==> config.mk <==
export PLATFORM = asap7
export DESIGN_NAME = mdr_op_sequencer_flat
export DESIGN_NICKNAME = d
export VERILOG_FILES = /design/src/rtl/mdr_pkg.sv /design/src/rtl/mdr_op_sequencer_if.sv /design/src/rtl/mdr_edge_det.sv /design/src/rtl/mdr_op_sequencer.sv /design/src/flat_wrapper.sv
export SDC_FILE = /design/constraint.sdc
export NUM_CORES = 1
export LEC_CHECK = 0
export BUFFER_PORTS_ARGS = -buffer_cell BUFx2_ASAP7_75t_R
export CAP_MARGIN = 25
export CORE_MARGIN = 0.75
export CORE_UTILIZATION = 53
export CORNER = BC
export CTS_BUF_LIST = BUFx8_ASAP7_75t_R
export CTS_CLUSTER_SIZE = 20
export DETAILED_ROUTE_END_ITERATION = 12
export PLACE_DENSITY = 0.82
export SLEW_MARGIN = 25
export SYNTH_ARGS = -nofsm -noshare
export SYNTH_HDL_FRONTEND = slang
export SYNTH_SLANG_ARGS = --single-unit
==> constraint.sdc <==
# times in ps, capacitances in fF
create_clock -name clk -period 190 [get_ports clk]
set_input_delay 19 -clock clk [delete_from_list [all_inputs] [get_ports clk]]
set_output_delay 19 -clock clk [all_outputs]
set_load 2 [all_outputs]
==> src/rtl/mdr_pkg.sv <==
// rtl/mdr_pkg.sv - shared types and helpers for the MDR operation sequencer
//
// Purpose : operand width, operation/error/state encodings and two small
//           helpers used by the sequencer and its bus interface.
// Contents: DW, op_e, err_e, seq_state_e, unit_onehot(), add_mode()
package mdr_pkg;

   localparam int DW = 16;

   typedef enum logic [1:0] {
      OP_MUL  = 2'b00,
      OP_DIV  = 2'b01,
      OP_SQRT = 2'b10,
      OP_BAD  = 2'b11
   } op_e;

   typedef enum logic [1:0] {
      ERR_BAD_OP   = 2'd0,
      ERR_DIV_ZERO = 2'd1,
      ERR_SQRT_NEG = 2'd2,
      ERR_TIMEOUT  = 2'd3
   } err_e;

   typedef enum logic [2:0] {
      IDLE,
      WAIT_X,
      WAIT_Y,
      CHECK,
      RUN,
      DONE,
      ERR
   } seq_state_e;

   // One-hot unit select; OP_BAD maps to no unit at all.
   function automatic logic [2:0] unit_onehot(op_e op);
      return 3'b001 << op;
   endfunction

   // Shared adder direction while a unit is running.
   function automatic logic add_mode(op_e op, logic sqrt_add);
      case (op)
         OP_MUL:  return 1'b1;
         OP_DIV:  return 1'b0;
         OP_SQRT: return sqrt_add;
         default: return 1'b1;
      endcase
   endfunction

endpackage

==> src/rtl/mdr_op_sequencer_if.sv <==
// rtl/mdr_op_sequencer_if.sv - control/operand bus between the MDR top and its sequencer
//
// Purpose : bundles the Start/Load/Op pins, the operand bus, the unit
//           handshakes and the sequencer's registered control outputs.
// Modports: seq  - the sequencer (drives control outputs)
//           ctrl - the environment (drives pins, operand bus, unit status)
interface mdr_op_sequencer_if;
   import mdr_pkg::*;

   logic          start;
   logic          load;
   logic [1:0]    op;
   logic [DW-1:0] data;
   logic [2:0]    unit_done;
   logic          sqrt_add;

   logic          load_op;
   logic          sync_clr;
   logic          load_x;
   logic          load_y;
   logic [2:0]    unit_start;
   logic [1:0]    adder_sel;
   logic          adder_add;
   logic          busy;
   logic          ready;
   logic          error;
   logic [1:0]    err_code;

   modport seq (
      input  start, load, op, data, unit_done, sqrt_add,
      output load_op, sync_clr, load_x, load_y, unit_start,
             adder_sel, adder_add, busy, ready, error, err_code
   );

   modport ctrl (
      output start, load, op, data, unit_done, sqrt_add,
      input  load_op, sync_clr, load_x, load_y, unit_start,
             adder_sel, adder_add, busy, ready, error, err_code
   );

endinterface

==> src/rtl/mdr_edge_det.sv <==
// rtl/mdr_edge_det.sv - rising-edge detector for the Load pin
//
// Purpose : remembers the previous level of d and flags a 0->1 change
//           in the cycle the new level is seen.
// Ports   : clk  - clock, rising edge
//           rst  - asynchronous reset, active-low
//           d    - level input
//           rise - high for exactly one cycle per rising edge of d
module mdr_edge_det (
   input  logic clk,
   input  logic rst,
   input  logic d,
   output logic rise
);

   logic d_q;

   always_ff @(posedge clk or negedge rst) begin
      if (!rst) d_q <= 1'b0;
      else      d_q <= d;
   end

   // Combined with the registered previous level so the FSM can act in
   // the same cycle and produce its registered pulse one cycle later.
   assign rise = d & ~d_q;

endmodule

==> src/rtl/mdr_op_sequencer.sv <==
// rtl/mdr_op_sequencer.sv - control sequencer for the multiply/divide/sqrt unit
//
// Purpose : collects X and Y from the shared data bus, validates them,
//           starts one arithmetic unit, steers the shared adder and
//           reports ready or error.  All outputs are registered.
// Ports   : clk         - clock, rising edge
//           rst         - asynchronous reset, active-low
//           bus (seq)   - start/load/op/data/unit_done/sqrt_add in;
//                         load_op/sync_clr/load_x/load_y/unit_start/
//                         adder_sel/adder_add/busy/ready/error/err_code out
// Options : MDR_TIMEOUT_EN - builds a RUN watchdog of TIMEOUT_CYC cycles
module mdr_op_sequencer
   import mdr_pkg::*;
#(
   parameter int TIMEOUT_CYC = 64
) (
   input  logic            clk,
   input  logic            rst,
   mdr_op_sequencer_if.seq bus
);

   seq_state_e state;
   op_e        op_q;
   logic       neg_x;
   logic       zero_y;
   logic       load_rise;

`ifdef MDR_TIMEOUT_EN
   localparam int CNT_W = ($clog2(TIMEOUT_CYC + 1) > 8) ? $clog2(TIMEOUT_CYC + 1) : 8;
   logic [CNT_W-1:0] run_cnt;
`endif

   mdr_edge_det u_load_edge (
      .clk  (clk),
      .rst  (rst),
      .d    (bus.load),
      .rise (load_rise)
   );

   always_ff @(posedge clk or negedge rst) begin
      if (!rst) begin
         state          <= IDLE;
         op_q           <= OP_MUL;
         neg_x          <= 1'b0;
         zero_y         <= 1'b0;
         bus.load_op    <= 1'b0;
         bus.sync_clr   <= 1'b0;
         bus.load_x     <= 1'b0;
         bus.load_y     <= 1'b0;
         bus.unit_start <= 3'b000;
         bus.adder_sel  <= 2'b00;
         bus.adder_add  <= 1'b0;
         bus.busy       <= 1'b0;
         bus.ready      <= 1'b0;
         bus.error      <= 1'b0;
         bus.err_code   <= 2'b00;
`ifdef MDR_TIMEOUT_EN
         run_cnt        <= '0;
`endif
      end else begin
         // Pulses last one cycle; adder parks at sel=00/add outside RUN.
         bus.load_op    <= 1'b0;
         bus.sync_clr   <= 1'b0;
         bus.load_x     <= 1'b0;
         bus.load_y     <= 1'b0;
         bus.unit_start <= 3'b000;
         bus.adder_sel  <= 2'b00;
         bus.adder_add  <= 1'b1;

         case (state)
            IDLE, DONE, ERR: begin
               // A load edge arriving with start is dropped: edges are
               // only honoured once WAIT_X has been reached.
               if (bus.start) begin
                  bus.load_op  <= 1'b1;
                  bus.sync_clr <= 1'b1;
                  op_q         <= op_e'(bus.op);
                  bus.ready    <= 1'b0;
                  bus.error    <= 1'b0;
                  bus.err_code <= 2'b00;
                  bus.busy     <= 1'b1;
                  state        <= WAIT_X;
               end
            end

            WAIT_X: begin
               if (load_rise) begin
                  bus.load_x <= 1'b1;
                  neg_x      <= bus.data[DW-1];
                  state      <= (op_q == OP_SQRT) ? CHECK : WAIT_Y;
               end
            end

            WAIT_Y: begin
               if (load_rise) begin
                  bus.load_y <= 1'b1;
                  zero_y     <= (bus.data == '0);
                  state      <= CHECK;
               end
            end

            CHECK: begin
               if (op_q == OP_BAD) begin
                  bus.error    <= 1'b1;
                  bus.err_code <= ERR_BAD_OP;
                  bus.busy     <= 1'b0;
                  state        <= ERR;
               end else if (op_q == OP_DIV && zero_y) begin
                  bus.error    <= 1'b1;
                  bus.err_code <= ERR_DIV_ZERO;
                  bus.busy     <= 1'b0;
                  state        <= ERR;
               end else if (op_q == OP_SQRT && neg_x) begin
                  bus.error    <= 1'b1;
                  bus.err_code <= ERR_SQRT_NEG;
                  bus.busy     <= 1'b0;
                  state        <= ERR;
               end else begin
                  bus.unit_start <= unit_onehot(op_q);
                  bus.adder_sel  <= op_q;
                  bus.adder_add  <= add_mode(op_q, bus.sqrt_add);
`ifdef MDR_TIMEOUT_EN
                  run_cnt        <= '0;
`endif
                  state          <= RUN;
               end
            end

            RUN: begin
               // Only the selected unit's done bit counts; done beats timeout.
               if (|(bus.unit_done & unit_onehot(op_q))) begin
                  bus.ready <= 1'b1;
                  bus.busy  <= 1'b0;
                  state     <= DONE;
               end
`ifdef MDR_TIMEOUT_EN
               else if (run_cnt == CNT_W'(TIMEOUT_CYC - 1)) begin
                  bus.error    <= 1'b1;
                  bus.err_code <= ERR_TIMEOUT;
                  bus.busy     <= 1'b0;
                  state        <= ERR;
               end
`endif
               else begin
                  bus.adder_sel <= op_q;
                  bus.adder_add <= add_mode(op_q, bus.sqrt_add);
`ifdef MDR_TIMEOUT_EN
                  run_cnt       <= run_cnt + 1'b1;
`endif
               end
            end

            default: state <= IDLE;
         endcase
      end
   end

endmodule

==> src/flat_wrapper.sv <==
// flat-port wrapper written by rule: the top's interface ports become plain ports
module mdr_op_sequencer_flat import mdr_pkg::*;
#(
   parameter int TIMEOUT_CYC = 64
)
  (clk, rst, bus_start, bus_load, bus_op, bus_data, bus_unit_done, bus_sqrt_add, bus_load_op, bus_sync_clr, bus_load_x, bus_load_y, bus_unit_start, bus_adder_sel, bus_adder_add, bus_busy, bus_ready, bus_error, bus_err_code);
  mdr_op_sequencer_if bus_i ();
  input  logic clk;
  input  logic rst;
  input wire logic [$bits(bus_i.start)-1:0] bus_start;
  input wire logic [$bits(bus_i.load)-1:0] bus_load;
  input wire logic [$bits(bus_i.op)-1:0] bus_op;
  input wire logic [$bits(bus_i.data)-1:0] bus_data;
  input wire logic [$bits(bus_i.unit_done)-1:0] bus_unit_done;
  input wire logic [$bits(bus_i.sqrt_add)-1:0] bus_sqrt_add;
  output wire logic [$bits(bus_i.load_op)-1:0] bus_load_op;
  output wire logic [$bits(bus_i.sync_clr)-1:0] bus_sync_clr;
  output wire logic [$bits(bus_i.load_x)-1:0] bus_load_x;
  output wire logic [$bits(bus_i.load_y)-1:0] bus_load_y;
  output wire logic [$bits(bus_i.unit_start)-1:0] bus_unit_start;
  output wire logic [$bits(bus_i.adder_sel)-1:0] bus_adder_sel;
  output wire logic [$bits(bus_i.adder_add)-1:0] bus_adder_add;
  output wire logic [$bits(bus_i.busy)-1:0] bus_busy;
  output wire logic [$bits(bus_i.ready)-1:0] bus_ready;
  output wire logic [$bits(bus_i.error)-1:0] bus_error;
  output wire logic [$bits(bus_i.err_code)-1:0] bus_err_code;
  assign bus_i.start = bus_start;
  assign bus_i.load = bus_load;
  assign bus_i.op = bus_op;
  assign bus_i.data = bus_data;
  assign bus_i.unit_done = bus_unit_done;
  assign bus_i.sqrt_add = bus_sqrt_add;
  assign bus_load_op = bus_i.load_op;
  assign bus_sync_clr = bus_i.sync_clr;
  assign bus_load_x = bus_i.load_x;
  assign bus_load_y = bus_i.load_y;
  assign bus_unit_start = bus_i.unit_start;
  assign bus_adder_sel = bus_i.adder_sel;
  assign bus_adder_add = bus_i.adder_add;
  assign bus_busy = bus_i.busy;
  assign bus_ready = bus_i.ready;
  assign bus_error = bus_i.error;
  assign bus_err_code = bus_i.err_code;
  mdr_op_sequencer #(.TIMEOUT_CYC(TIMEOUT_CYC)) u_core (.clk(clk), .rst(rst), .bus(bus_i));
endmodule
Word-level counts from Yosys, hierarchy flattened
Cells that the tools add are included.
{ "word_totals": {"ff_bits": 22, "input_bits": 26, "word_cells": 96} }
{ "classes": {"n_mux": 47, "n_shift": 1, "n_bitwise": 3, "n_eq_ne": 14, "n_reduce_logical": 16} }
{ "ops": {"columns": ["cell", "n"], "rows": [
  ["$mux W3", 10],
  ["$mux W1", 20],
  ["$mux W2", 9],
  ["$logic_not A16 Y1", 1],
  ["$pmux W3 S5", 1],
  ["$eq A3 B3 Y1 const B", 3],
  ["$pmux W1 S2", 4],
  ["$pmux W2 S2", 2],
  ["$reduce_and A4 Y1", 2],
  ["$eq A3 B2 Y1 const B", 2],
  ["$ne A2 B1 Y1 const B", 3],
  ["$reduce_and A2 Y1", 3],
  ["$reduce_and A3 Y1", 2],
  ["$reduce_or A3 Y1", 2],
  ["$eq A2 B2 Y1 const B", 2],
  ["$ne A4 B1 Y1 const B", 1],
  ["$reduce_bool A2 Y1", 2],
  ["$and A3 B3 Y3", 1],
  ["$eq A3 B1 Y1 const B", 1],
  ["$logic_not A3 Y1", 1],
  ["$pmux W1 S3", 1],
  ["$reduce_bool A3 Y1", 1],
  ["$shl A1 B2 Y3 const A", 1],
  ["$eq A2 B1 Y1 const B", 1],
  ["other kinds (4)", 5]
]} }

Depth between registers and ports, before layout
Gate-level depths: netlist (run 1).
{ "logic_depth": {"word_depth": 6, "depth_mapped": 7, "mapped_depth_nobuf": 5} }

By module
Synthesis (run 1) repeated with hierarchy kept, for this count alone.
{ "unflattened": {"hier_cells": 123, "area_unflattened_um2": 17.292} }
{ "modules_own_cells": {"columns": ["mod", "area_each_um2", "n_inst", "cells_each"], "rows": [
  ["mdr_op_sequencer", 16.723, 1, 120],
  ["mdr_edge_det", 0.569, 1, 3]
]} }

Worst setup path after synthesis (run 1)
No wires, ideal clock.
{ "synth_timing": {"path_type": "flip-flop to flip-flop", "start": "register u_core.op_q[1]", "end": "register u_core.state[0]", "synth_period_minus_slack_ps": 176.1, "stages_incl_launch_ff": 7, "path_slack_ps": 13.9, "setup_time_ps": 15.0, "t_required_ps": 175.0, "arrival_ps": 161.2, "cell_sequence": "DFFASRHQNx1 BUFx6f INVx2 AO21x1 AOI211x1 OR4x1 AOI21x1"} }
{ "synth_via": {"elab_chain_cells": 5} }
{ "synth_lines": {"columns": ["item", "line_no", "rtl"], "rows": [
  ["from (decl)", "mdr_op_sequencer.sv:23", "op_e op_q;"],
  ["from (signal assigned)", "mdr_op_sequencer.sv:77", "op_q <= op_e'(bus.op);"],
  ["$eq A2 B1 Y1 or $shl A1 B2 Y3 (tied branches)", "mdr_op_sequencer.sv:108, mdr_pkg.sv:36", null],
  ["$logic_and A1 B1 Y1 or $and A3 B3 Y3 (tied branches)", "mdr_op_sequencer.sv:108, mdr_op_sequencer.sv:131", null],
  ["$mux W3 or $reduce_or A3 Y1 (tied branches)", "mdr_op_sequencer.sv:108, mdr_op_sequencer.sv:131", null],
  ["$mux W3 or $ne A2 B1 Y1 (tied branches)", null, null],
  ["$pmux W3 S5 or $reduce_and A4 Y1 (tied branches)", null, null],
  ["to (signal assigned)", "mdr_op_sequencer.sv:90", "state <= (op_q == OP_SQRT) ? CHECK : WAIT_Y;"],
  ["to (decl)", "mdr_op_sequencer.sv:22", "seq_state_e state;"]
]} }
Parallel ways exist; a longest one is shown, timed or not. The select of a mux whose other input is x is not followed.
A chain may end at the register's enable or synchronous reset.

Worst setup path in the final report (run 1)
{ "layout_timing": {"start": "register u_core.state[0]", "end": "register u_core.op_q[0]"} }
{ "layout_via": {"elab_chain_cells": 3} }
{ "layout_lines": {"columns": ["item", "line_no", "rtl"], "rows": [
  ["$eq A3 B3 Y1 or $logic_not A3 Y1 (tied branches)", "mdr_op_sequencer.sv:70", "case (state)"],
  ["$reduce_or A3 Y1 (*)", "mdr_op_sequencer.sv:70", null],
  ["$reduce_and A2 Y1 (no line) (*)", null, null]
]} }
Mark *: on every way between the ends. The rest lies on a longest branch, timed or not.

==> reports/results.ini, run 1 <==
[cells_and_area]
layout_common_cells = BUFx2 (44), INVx1 (23), DFFASRHQNx1 (22), TIEHIx1 (22), BUFx3 (11)
nets = 221
antenna_cells = 0
layout-drive-gt1-share_pct = 40.21
final_common_cell = BUFx2
area_growth_syn_to_layout_pct = 37.19

[critical_path]
reg2reg_to = u_core.op_q[0]
reg2reg_depth = 6
crit_cells = 6
required_ps = 214
crit_chain = AND2x4 -> AND3x1 -> OR3x1 -> BUFx3 -> NAND2x1 -> OA21x2
critical_path_buf_inv_count = 1
worst_path_largest_cell_delay_ps = 54
start_kind = register
worstPathMaxFanout = 7
crit_arrival_ps = 202
reg2reg_from = u_core.state[0]
end_kind = register
cp_slowest_cell = DFFASRHQNx1
cp_top_family = simple AND/OR/NAND/NOR gates
crit_type = reg2reg
reg2reg_slack_ps = 11

[drt]
drt.antenna.violating_nets = 0
drt_pass1_iterations = 3
vias = 1392
vias_per_cell = 5.949
wl_per_cell_um = 1.397
drtIter0Drc = 41
drc = 0
routed_wl_um = 327

[die]
rows = 20
pin_count = 41
start_util_pct = 55.72
die-area_um2 = 51.07
die_y_um = 7.146
die_width_um = 7.146
core_area_um2 = 30.33

[cts]
tritoncts = built
clock-sinks = 22
ctsHtreeMaxLevel = 1
max-clock-path-buffers = 2
clk_pin_slew_ps = 15
worstSkewPairLatency_ps = 36
numCtsBuffers = 3
cts-root-buf = BUFx8

[timing]
setup_tns_ps = 0
skew_ps = 2.879
hold_viol = 0
slew_violations = 0
fin_hold_ws_ps = 0.9224
timing.slew.headroom_pct = 77.74
max_freq_mhz = 5591
fin_crit_ps = 178.8
finalSetupViolCount = 0
tightest_slew_ps = 71.24
rsz0062_at_grt = no
fin_crit_sh_pct = 94.13

[synthesis]
synth_seq_area_share_pct = 49.35
synth_cell_types = 29
synth_seq_cells = 22
synth.avg_cell_area_um2 = 0.1420
ys.warnings.count = 1
netlist_area_um2 = 16.90
synthCells = 119

[place]
hpwl_um = 255.6
place_congestion = 0.4733
port_buffers = 40

[global_routing]
grt_max_degree = 23
grt_pass1_vias = 1374
grt_usage_pct = 7.813
grt_pass1_wl_um = 519
grt_overflow_total = 0

[power]
leakagePower_nw = 11.49
p_per_area_nw_per_um2 = 36950
ir_drop_v = 0.02386

[min_path]
hold_path.class = in2async

[run_status]
status = completed

[job]
maxCapViolations = 0

synth_stat cells:
cell type     n  area [um2]
AOI211x1      1      0.1750
OR4x1         6      0.6124
NOR3x1        1      0.1604
DFFASRHQNx1  22       8.340
OR2x2         1     0.08748
NOR2x1        5      0.4374
AND3x1        6      0.5249
BUFx3         1     0.08748
BUFx2         1     0.07290
NAND2x1       5      0.4374
OR5x1         3      0.3499
AO32x1        1      0.1166
INVx2         1     0.05832
AO21x2        2      0.2041
AO21x1        9      0.7873
BUFx6f        4      0.5832
INVx3         1     0.07290
INVx1        23       1.006
OAI21x1       2      0.2333
AND2x4        2      0.2916
AND5x1        2      0.2333
OA211x2       2      0.2333
OR3x1         2      0.1750
AND2x2        2      0.1750
AOI21x1       2      0.2333
OA33x2        1      0.1458
TIEHIx1       1     0.04374
OA21x2        7      0.7144
AND4x1        3      0.3062
through the flow:
stage | power [W] | instances | setup slack, ps | utilization [%] | instance area (um2)
detailed placement | 0.0006977 | 221 | 2.187 | 71.78 | 21.77
floorplan | 0.0006255 | 140 | 13.86 | - | 17.82
CTS | 0.0008297 | 229 | 0.5235 | 74.71 | 22.66
global route | 0.0008843 | 234 | 6.242 | 76.44 | 23.18
finish | 0.0008565 | 234 | 11.16 | 76.44 | 23.18
global placement | 0.0006898 | 221 | 7.350 | 71.78 | 21.77
registers in the layout (all words and copies together) (netlist names), 2 cells and up:
name and count:
u_core.bus.unit_start 3, u_core.bus.adder_sel 2, u_core.bus.err_code 2, u_core.state 3
u_core.op_q 2
what timing repair did:
item,in CTS,in global routing
setup buffers,0,4
hold endpoints to repair,24,0
hold buffers,4,0
setup endpoints to repair,0,3
gates resized for setup,0,0
how the worst max path moves through the flow:
stage | end | slack (ps) | startpoint
2_1_floorplan | u_core.state[0] | 14 | u_core.op_q[1]
3_3_place_gp | u_core.state[0] | 7 | u_core.op_q[0]
3_5_place_dp | u_core.state[0] | 2 | u_core.op_q[0]
4_1_cts | u_core.state[0] | 0.5 | u_core.op_q[0]
5_1_grt | u_core.state[0] | 6 | u_core.state[2]
6_report | u_core.op_q[0] | 11 | u_core.state[0]
metal layers:
layer / wire length (um) / track usage, % / vias up / share of wire (%)
M1: - / - / 532 / -
M2: 98 / 14.65 / 730 / 30
M4: 30 / 2.415 / 32 / 9.2
M5: 20 / 3.101 / 0 / 6.1
M6: 0 / 0 / 0 / 0
M7: 0 / 0 / - / 0
M3: 178 / 17.79 / 98 / 54
final cells by class:
cell class,count,area (um2)
flip-flops and latches,22,8.340
well taps,40,1.166
inverters,25,1.137
clock inverters,1,0.07290
fillers,144,7.144
multi-input cells,66,6.809
clock buffers,3,0.5249
repair buffers,55,4.170
tie cells,22,0.9623
worst reg2reg max path: cells and delay by family (launching register included):
kind,cells,stage delay [ps]
DFF,1,54
and+or+nand+nor,4,75
buffers and inverters,1,21
AOI/OAI and AO/OA,1,16
where the power goes:
part	total, W	internal, W	switching [W]
combinational	0.000449	0.000230	0.000220
clock	0.000132	0.0000745	0.0000579
sequential	0.000275	0.000228	0.0000465
cells by family after synthesis:
logic type | count (synthesis) | share of synthesized area [%]
other | 1 | 0.2588
DFF | 22 | 49.35
and+or+nand+nor | 38 | 22.43
buffers and inverters | 31 | 11.13
AOI/OAI and AO/OA | 27 | 16.82
Note: power is estimated with default switching activity, not from simulation.
==> run 2: changes to the inputs <==
--- a/config.mk
+++ b/config.mk
@@ -8,12 +8,13 @@
 export BUFFER_PORTS_ARGS = -buffer_cell BUFx2_ASAP7_75t_R
 export CAP_MARGIN = 25
 export CORE_MARGIN = 0.75
-export CORE_UTILIZATION = 53
+export CORE_UTILIZATION = 40
 export CORNER = BC
 export CTS_BUF_LIST = BUFx8_ASAP7_75t_R
+export CTS_CLUSTER_DIAMETER = 25
 export CTS_CLUSTER_SIZE = 20
 export DETAILED_ROUTE_END_ITERATION = 12
-export PLACE_DENSITY = 0.82
+export PLACE_DENSITY = 0.66
 export SLEW_MARGIN = 25
 export SYNTH_ARGS = -nofsm -noshare
 export SYNTH_HDL_FRONTEND = slang
==> reports/results.ini, run 2 (synthesized netlist as in run 1, its figures left out) <==
[die]
die_width_um = 7.999  ; was 7.146 um
core_area_um2 = 40.24  ; was 30.33 um2
die_y_um = 7.999  ; was 7.146 um
start_util_pct = 41.99  ; was 55.72%
die-area_um2 = 63.98  ; was 51.07 um2
pin_count = 41  ; unchanged
rows = 23  ; was 20

[timing]
skew_ps = 1.327  ; was 2.879 ps
timing.slew.headroom_pct = 78.27  ; was 77.74%
tightest_slew_ps = 69.53  ; was 71.24 ps
max_freq_mhz = 5589  ; was 5591 MHz
fin_crit_ps = 178.9  ; was 178.8 ps
slew_violations = 0  ; unchanged
finalSetupViolCount = 0  ; unchanged
fin_hold_ws_ps = 5.519  ; was 0.9224 ps
fin_ws_ps = 11.08  ; was 11.16 ps
fin_crit_sh_pct = 94.17  ; was 94.13%
setup_tns_ps = 0  ; unchanged
hold_viol = 0  ; unchanged
rsz0062_at_grt = no  ; unchanged

[cells_and_area]
layout-drive-gt1-share_pct = 39.68  ; was 40.21%
antenna_cells = 0  ; unchanged
layout_common_cells = BUFx2 (44), INVx1 (23), DFFASRHQNx1 (22), TIEHIx1 (22), AO21x1 (9)  ; was BUFx2 (44), INVx1 (23), DFFASRHQNx1 (22), TIEHIx1 (22), BUFx3 (11)
area_growth_syn_to_layout_pct = 35.29  ; was 37.19%
n_fill_cell = 221  ; was 144
reg_top3 = u_core.bus.unit_start x3, u_core.state x3  ; unchanged
final_common_cell = BUFx2  ; unchanged
register_area_um2 = 8.340  ; unchanged
nets = 217  ; was 221
multiInputGateArea_um2 = 6.648  ; was 6.809 um2

[cts]
ctsHtreeMaxLevel = 1  ; unchanged
max-clock-path-buffers = 2  ; unchanged
clk_pin_slew_ps = 12  ; was 15 ps
numCtsBuffers = 3  ; unchanged
tritoncts = built  ; unchanged
worstSkewPairLatency_ps = 34  ; was 36 ps
cts-root-buf = BUFx8  ; unchanged
clock-sinks = 22  ; unchanged
cts_setup_buffers = 0  ; unchanged

[drt]
drc = 0  ; unchanged
wl_m4_um = 20  ; was 30 um
routed_wl_um = 311  ; was 327 um
wl_m3_um = 160  ; was 178 um
drt.antenna.violating_nets = 0  ; unchanged
wl_per_cell_um = 1.323  ; was 1.397 um
vias = 1289  ; was 1,392
wl_m2_um = 106  ; was 98 um
drt_pass1_iterations = 3  ; unchanged
drtIter0Drc = 22  ; was 41
vias_per_cell = 5.485  ; was 5.949

[critical_path]
critical_path_buf_inv_count = 1  ; unchanged
cp_top_family = simple AND/OR/NAND/NOR gates  ; unchanged
end_kind = register  ; unchanged
worst_path_largest_cell_delay_ps = 52  ; was 54 ps
required_ps = 220  ; was 214 ps
crit_chain = INVx1 -> AND3x1 -> AND2x2 -> NOR2x1 -> AO32x1  ; was AND2x4 -> AND3x1 -> OR3x1 -> BUFx3 -> NAND2x1 -> OA21x2
worstPathMaxFanout = 8  ; was 7
crit_arrival_ps = 209  ; was 202 ps
cp_slowest_cell = DFFASRHQNx1  ; unchanged
crit_type = reg2reg  ; unchanged
start_kind = register  ; unchanged

[power]
ir_drop_v = 0.008208  ; was 0.02386 V
p_per_area_nw_per_um2 = 35900  ; was 36,950 nW/um2
leakagePower_nw = 11.26  ; was 11.49 nW

[place]
dpl_worst_slack_ps = 5.200  ; was 2.187 ps
hpwl_um = 259.5  ; was 255.6 um
place_congestion = 0.4887  ; was 0.4733
port_buffers = 40  ; unchanged

[job]
maxCapViolations = 0  ; unchanged

[global_routing]
grt_usage_pct = 6.393  ; was 7.813%
grt_pass1_wl_um = 542  ; was 519 um
grt_pass1_vias = 1325  ; was 1,374
grt_max_degree = 23  ; unchanged
grt_overflow_total = 0  ; unchanged

[min_path]
hold_path.class = in2async  ; unchanged

[run_status]
status = completed  ; unchanged

## run 2: cell types whose count changed in the layout (fill, tap and decap cells not counted)
cell and change:
OR3x1 -1, BUFx3 -3, OR3x2 +1, AOI211x1 -1, INVx3 -1
## run 2: final cells by class
cell class | instances | share of cell area (%)
Clock buffer | 3 | 2.296
Inverter | 25 | 4.974
Multi-Input combinational cell | 65 | 29.08
Sequential cell | 22 | 36.48
Tap cell | 46 | 5.867
Tie cell | 22 | 4.209
Timing Repair Buffer | 52 | 17.09
## run 2: worst register-to-register path: stages, from the launching register on
cell and delay (ps):
DFFASRHQNx1 52, INVx1 24, AND3x1 37, AND2x2 24, NOR2x1 12, AO32x1 25
## run 2: stage by stage
stage,cell area [um2],utilization (%),power [W],instances
5_1_grt,22.86,56.81,0.0008546,235
2_1_floorplan,17.82,-,0.0006255,140
4_1_cts,22.85,56.78,0.0008223,235
3_3_place_gp,22.03,54.75,0.0006931,228
6_report,22.86,56.81,0.0008206,235
3_5_place_dp,22.03,54.75,0.0006986,228
## run 2: final timing paths
check | start | to | slack, ps | cells after the start
setup / recovery | u_core.state[1] | u_core.bus.err_code[0] | 11 | 5
hold / removal | rst | u_core.bus.busy | 6 | 2
setup reg to reg | u_core.state[1] | u_core.bus.err_code[0] | 11 | 5
hold reg to reg | u_core.bus.error | u_core.bus.error | 48 | 2
max in group asynchronous | rst | u_core.bus.unit_start[2] | 170 | 2
min in group clk | bus_op[0] | u_core.op_q[0] | 6 | 4
## run 2: power breakdown
group          switching, W  internal, W  total (W)
Combinational      0.000212     0.000215   0.000427
Sequential        0.0000416     0.000229   0.000270
Clock             0.0000514    0.0000718   0.000123
Total              0.000305     0.000516   0.000821
## run 2: layer usage
metal / track usage, % / part of all wire [%]
M4: 1.700 / 6.4
M2: 11.99 / 34
M3: 13.86 / 51
M7: 0 / 0
M5: 3.645 / 7.4
M6: 0 / 0
## run 2: timing repair
action,CTS,global route
hold buffers,4,0
hold endpoints to repair,24,0
gates resized for setup,0,1
endpoints found under the setup margin,0,2
==> run 3: changes to the inputs <==
--- a/config.mk
+++ b/config.mk
@@ -8,13 +8,13 @@
 export BUFFER_PORTS_ARGS = -buffer_cell BUFx2_ASAP7_75t_R
 export CAP_MARGIN = 25
 export CORE_MARGIN = 0.75
-export CORE_UTILIZATION = 40
+export CORE_UTILIZATION = 50
 export CORNER = BC
 export CTS_BUF_LIST = BUFx8_ASAP7_75t_R
 export CTS_CLUSTER_DIAMETER = 25
 export CTS_CLUSTER_SIZE = 20
 export DETAILED_ROUTE_END_ITERATION = 12
-export PLACE_DENSITY = 0.66
+export PLACE_DENSITY = 0.79
 export SLEW_MARGIN = 25
 export SYNTH_ARGS = -nofsm -noshare
 export SYNTH_HDL_FRONTEND = slang
==> reports/results.ini, run 3 (synthesized netlist as in run 1, its figures left out) <==
[timing]
fin_hold_ws_ps = 5.478  ; was 5.519 ps
setup_tns_ps = 0  ; unchanged
max_freq_mhz = 5443  ; was 5589 MHz
fin_crit_ps = 183.7  ; was 178.9 ps
skew_ps = 1.453  ; was 1.327 ps
tightest_slew_ps = 71.27  ; was 69.53 ps
fin_crit_sh_pct = 96.69  ; was 94.17%
hold_viol = 0  ; unchanged
slew_violations = 0  ; unchanged
timing.slew.headroom_pct = 77.73  ; was 78.27%
finalSetupViolCount = 0  ; unchanged
rsz0062_at_grt = no  ; unchanged

[die]
start_util_pct = 51.58  ; was 41.99%
pin_count = 41  ; unchanged
die-area_um2 = 53.48  ; was 63.98 um2
die_width_um = 7.313  ; was 7.999 um
rows = 21  ; was 23
die_y_um = 7.313  ; was 7.999 um
core_area_um2 = 32.76  ; was 40.24 um2

[cts]
worstSkewPairLatency_ps = 34  ; about the same
max-clock-path-buffers = 2  ; unchanged
ctsHtreeMaxLevel = 1  ; unchanged
tritoncts = built  ; unchanged
clock-sinks = 22  ; unchanged
cts-root-buf = BUFx8  ; unchanged
numCtsBuffers = 3  ; unchanged
clk_pin_slew_ps = 12  ; about the same

[drt]
vias_per_cell = 5.892  ; was 5.485
routed_wl_um = 324  ; was 311 um
drtIter0Drc = 29  ; was 22
drt_pass1_iterations = 2  ; was 3
drc = 0  ; unchanged
drt.antenna.violating_nets = 0  ; unchanged
wl_m2_um = 102  ; was 106 um
wl_m3_um = 172  ; was 160 um
wl_m4_um = 27  ; was 20 um
vias = 1361  ; was 1,289
wl_per_cell_um = 1.403  ; was 1.323 um

[global_routing]
top_usage_layer = M3  ; unchanged
gr-usage-m3_pct = 18.53  ; was 13.86%
grt_pass1_wl_um = 540  ; was 542 um
grt_pass1_vias = 1364  ; was 1,325
grt_usage_pct = 8.109  ; was 6.393%
grt_use_m4_pct = 1.717  ; was 1.700%
grt_use_m2_pct = 15.86  ; was 11.99%
grt_max_degree = 23  ; unchanged
grt_overflow_total = 0  ; unchanged

[place]
port_buffers = 40  ; unchanged
hpwl_um = 263.4  ; was 259.5 um
place_congestion = 0.4836  ; was 0.4887

[critical_path]
end_kind = register  ; unchanged
crit_arrival_ps = 205  ; was 209 ps
reg2reg_from = u_core.state[0]  ; was u_core.state[1]
reg2reg_slack_ps = 6  ; was 11 ps
reg2reg_depth = 6  ; was 5
worstPathMaxFanout = 7  ; was 8
crit_type = reg2reg  ; unchanged
reg2reg_to = u_core.op_q[0]  ; was u_core.bus.err_code[0]
required_ps = 211  ; was 220 ps
start_kind = register  ; unchanged

[cells_and_area]
reg_top3 = u_core.bus.unit_start x3, u_core.state x3  ; unchanged
n_fill_cell = 182  ; was 221
antenna_cells = 0  ; unchanged
layout_common_cells = BUFx2 (44), INVx1 (23), DFFASRHQNx1 (22), TIEHIx1 (22), AO21x1 (9)  ; unchanged
area_growth_syn_to_layout_pct = 34.86  ; was 35.29%
nets = 217  ; unchanged
layout-drive-gt1-share_pct = 39.15  ; was 39.68%
final_common_cell = BUFx2  ; unchanged

[power]
leakagePower_nw = 11.36  ; was 11.26 nW
ir_drop_v = 0.01890  ; was 0.008208 V
p_per_area_nw_per_um2 = 35960  ; was 35,900 nW/um2

[job]
maxCapViolations = 0  ; unchanged

[min_path]
hold_path.class = in2async  ; unchanged

[run_status]
status = completed  ; unchanged

==> run 3: cell count changes in the layout (fill, tap and decap cells not counted) <==
cell,change
BUFx3,-1
BUFx6f,+1
OR3x1,+1
OR3x2,-1
==> run 3: area by class of cell <==
| class | instances | area [um2] | share of cell area (%) |
|---|---|---|---|
| Tap cell | 42 | 1.225 | 5.374 |
| Multi-Input combinational cell | 65 | 6.634 | 29.11 |
| Timing Repair Buffer | 52 | 3.966 | 17.40 |
| Tie cell | 22 | 0.9623 | 4.223 |
| Clock buffer | 3 | 0.5249 | 2.303 |
| Inverter | 25 | 1.137 | 4.990 |
| Sequential cell | 22 | 8.340 | 36.60 |
==> run 3: how the worst max path moves through the flow <==
stage | end | depth (start not counted) | slack, ps | from
final | u_core.op_q[0] | 6 | 6 | u_core.state[0]
after detailed placement | u_core.state[0] | 5 | 7 | u_core.op_q[1]
after global placement | u_core.state[0] | 5 | 9 | u_core.op_q[1]
after floorplan | u_core.state[0] | 6 | 14 | u_core.op_q[1]
after CTS | u_core.state[0] | 5 | 5 | u_core.op_q[1]
after global routing | u_core.op_q[0] | 6 | 0.5 | u_core.state[0]
==> run 3: repair_timing <==
action	4_1_cts	5_1_grt
setup buffers	0	1
hold buffers	4	0
hold endpoints to repair	24	0
resized for setup	0	0
endpoints found under the setup margin	0	1
==> run 3: metrics by stage <==
stage                power, W  utilization [%]  instance area [um2]  setup slack, ps  cells
finish              0.0008195            69.56                22.79            6.280    231
global route        0.0008519            69.56                22.79           0.4776    231
CTS                 0.0008176            69.11                22.64            5.010    230
detailed placement  0.0006939            66.62                21.83            6.830    223
global placement    0.0006872            66.62                21.83            8.899    223
floorplan           0.0006255                -                17.82            13.86    140
==> run 3: critical path, stage by stage, from the launching register on <==
cell and delay, ps:
DFFASRHQNx1 58, AND2x4 25, AND3x1 13, OR3x1 27, BUFx3 22, NAND2x1 9, OA21x2 16
==> run 3: routing by layer <==
| metal | vias to the layer above | share of wire [%] |
|---|---|---|
| M6 | 0 | 0 |
| M1 | 520 | - |
| M4 | 33 | 8.3 |
| M2 | 724 | 31 |
| M3 | 84 | 53 |
| M7 | - | 0 |
| M5 | 0 | 6.8 |
==> run 3: report_power, final <==
group | internal, W | switching (W)
clock network | 0.0000718 | 0.0000513
registers | 0.000229 | 0.0000442
logic | 0.000213 | 0.000211
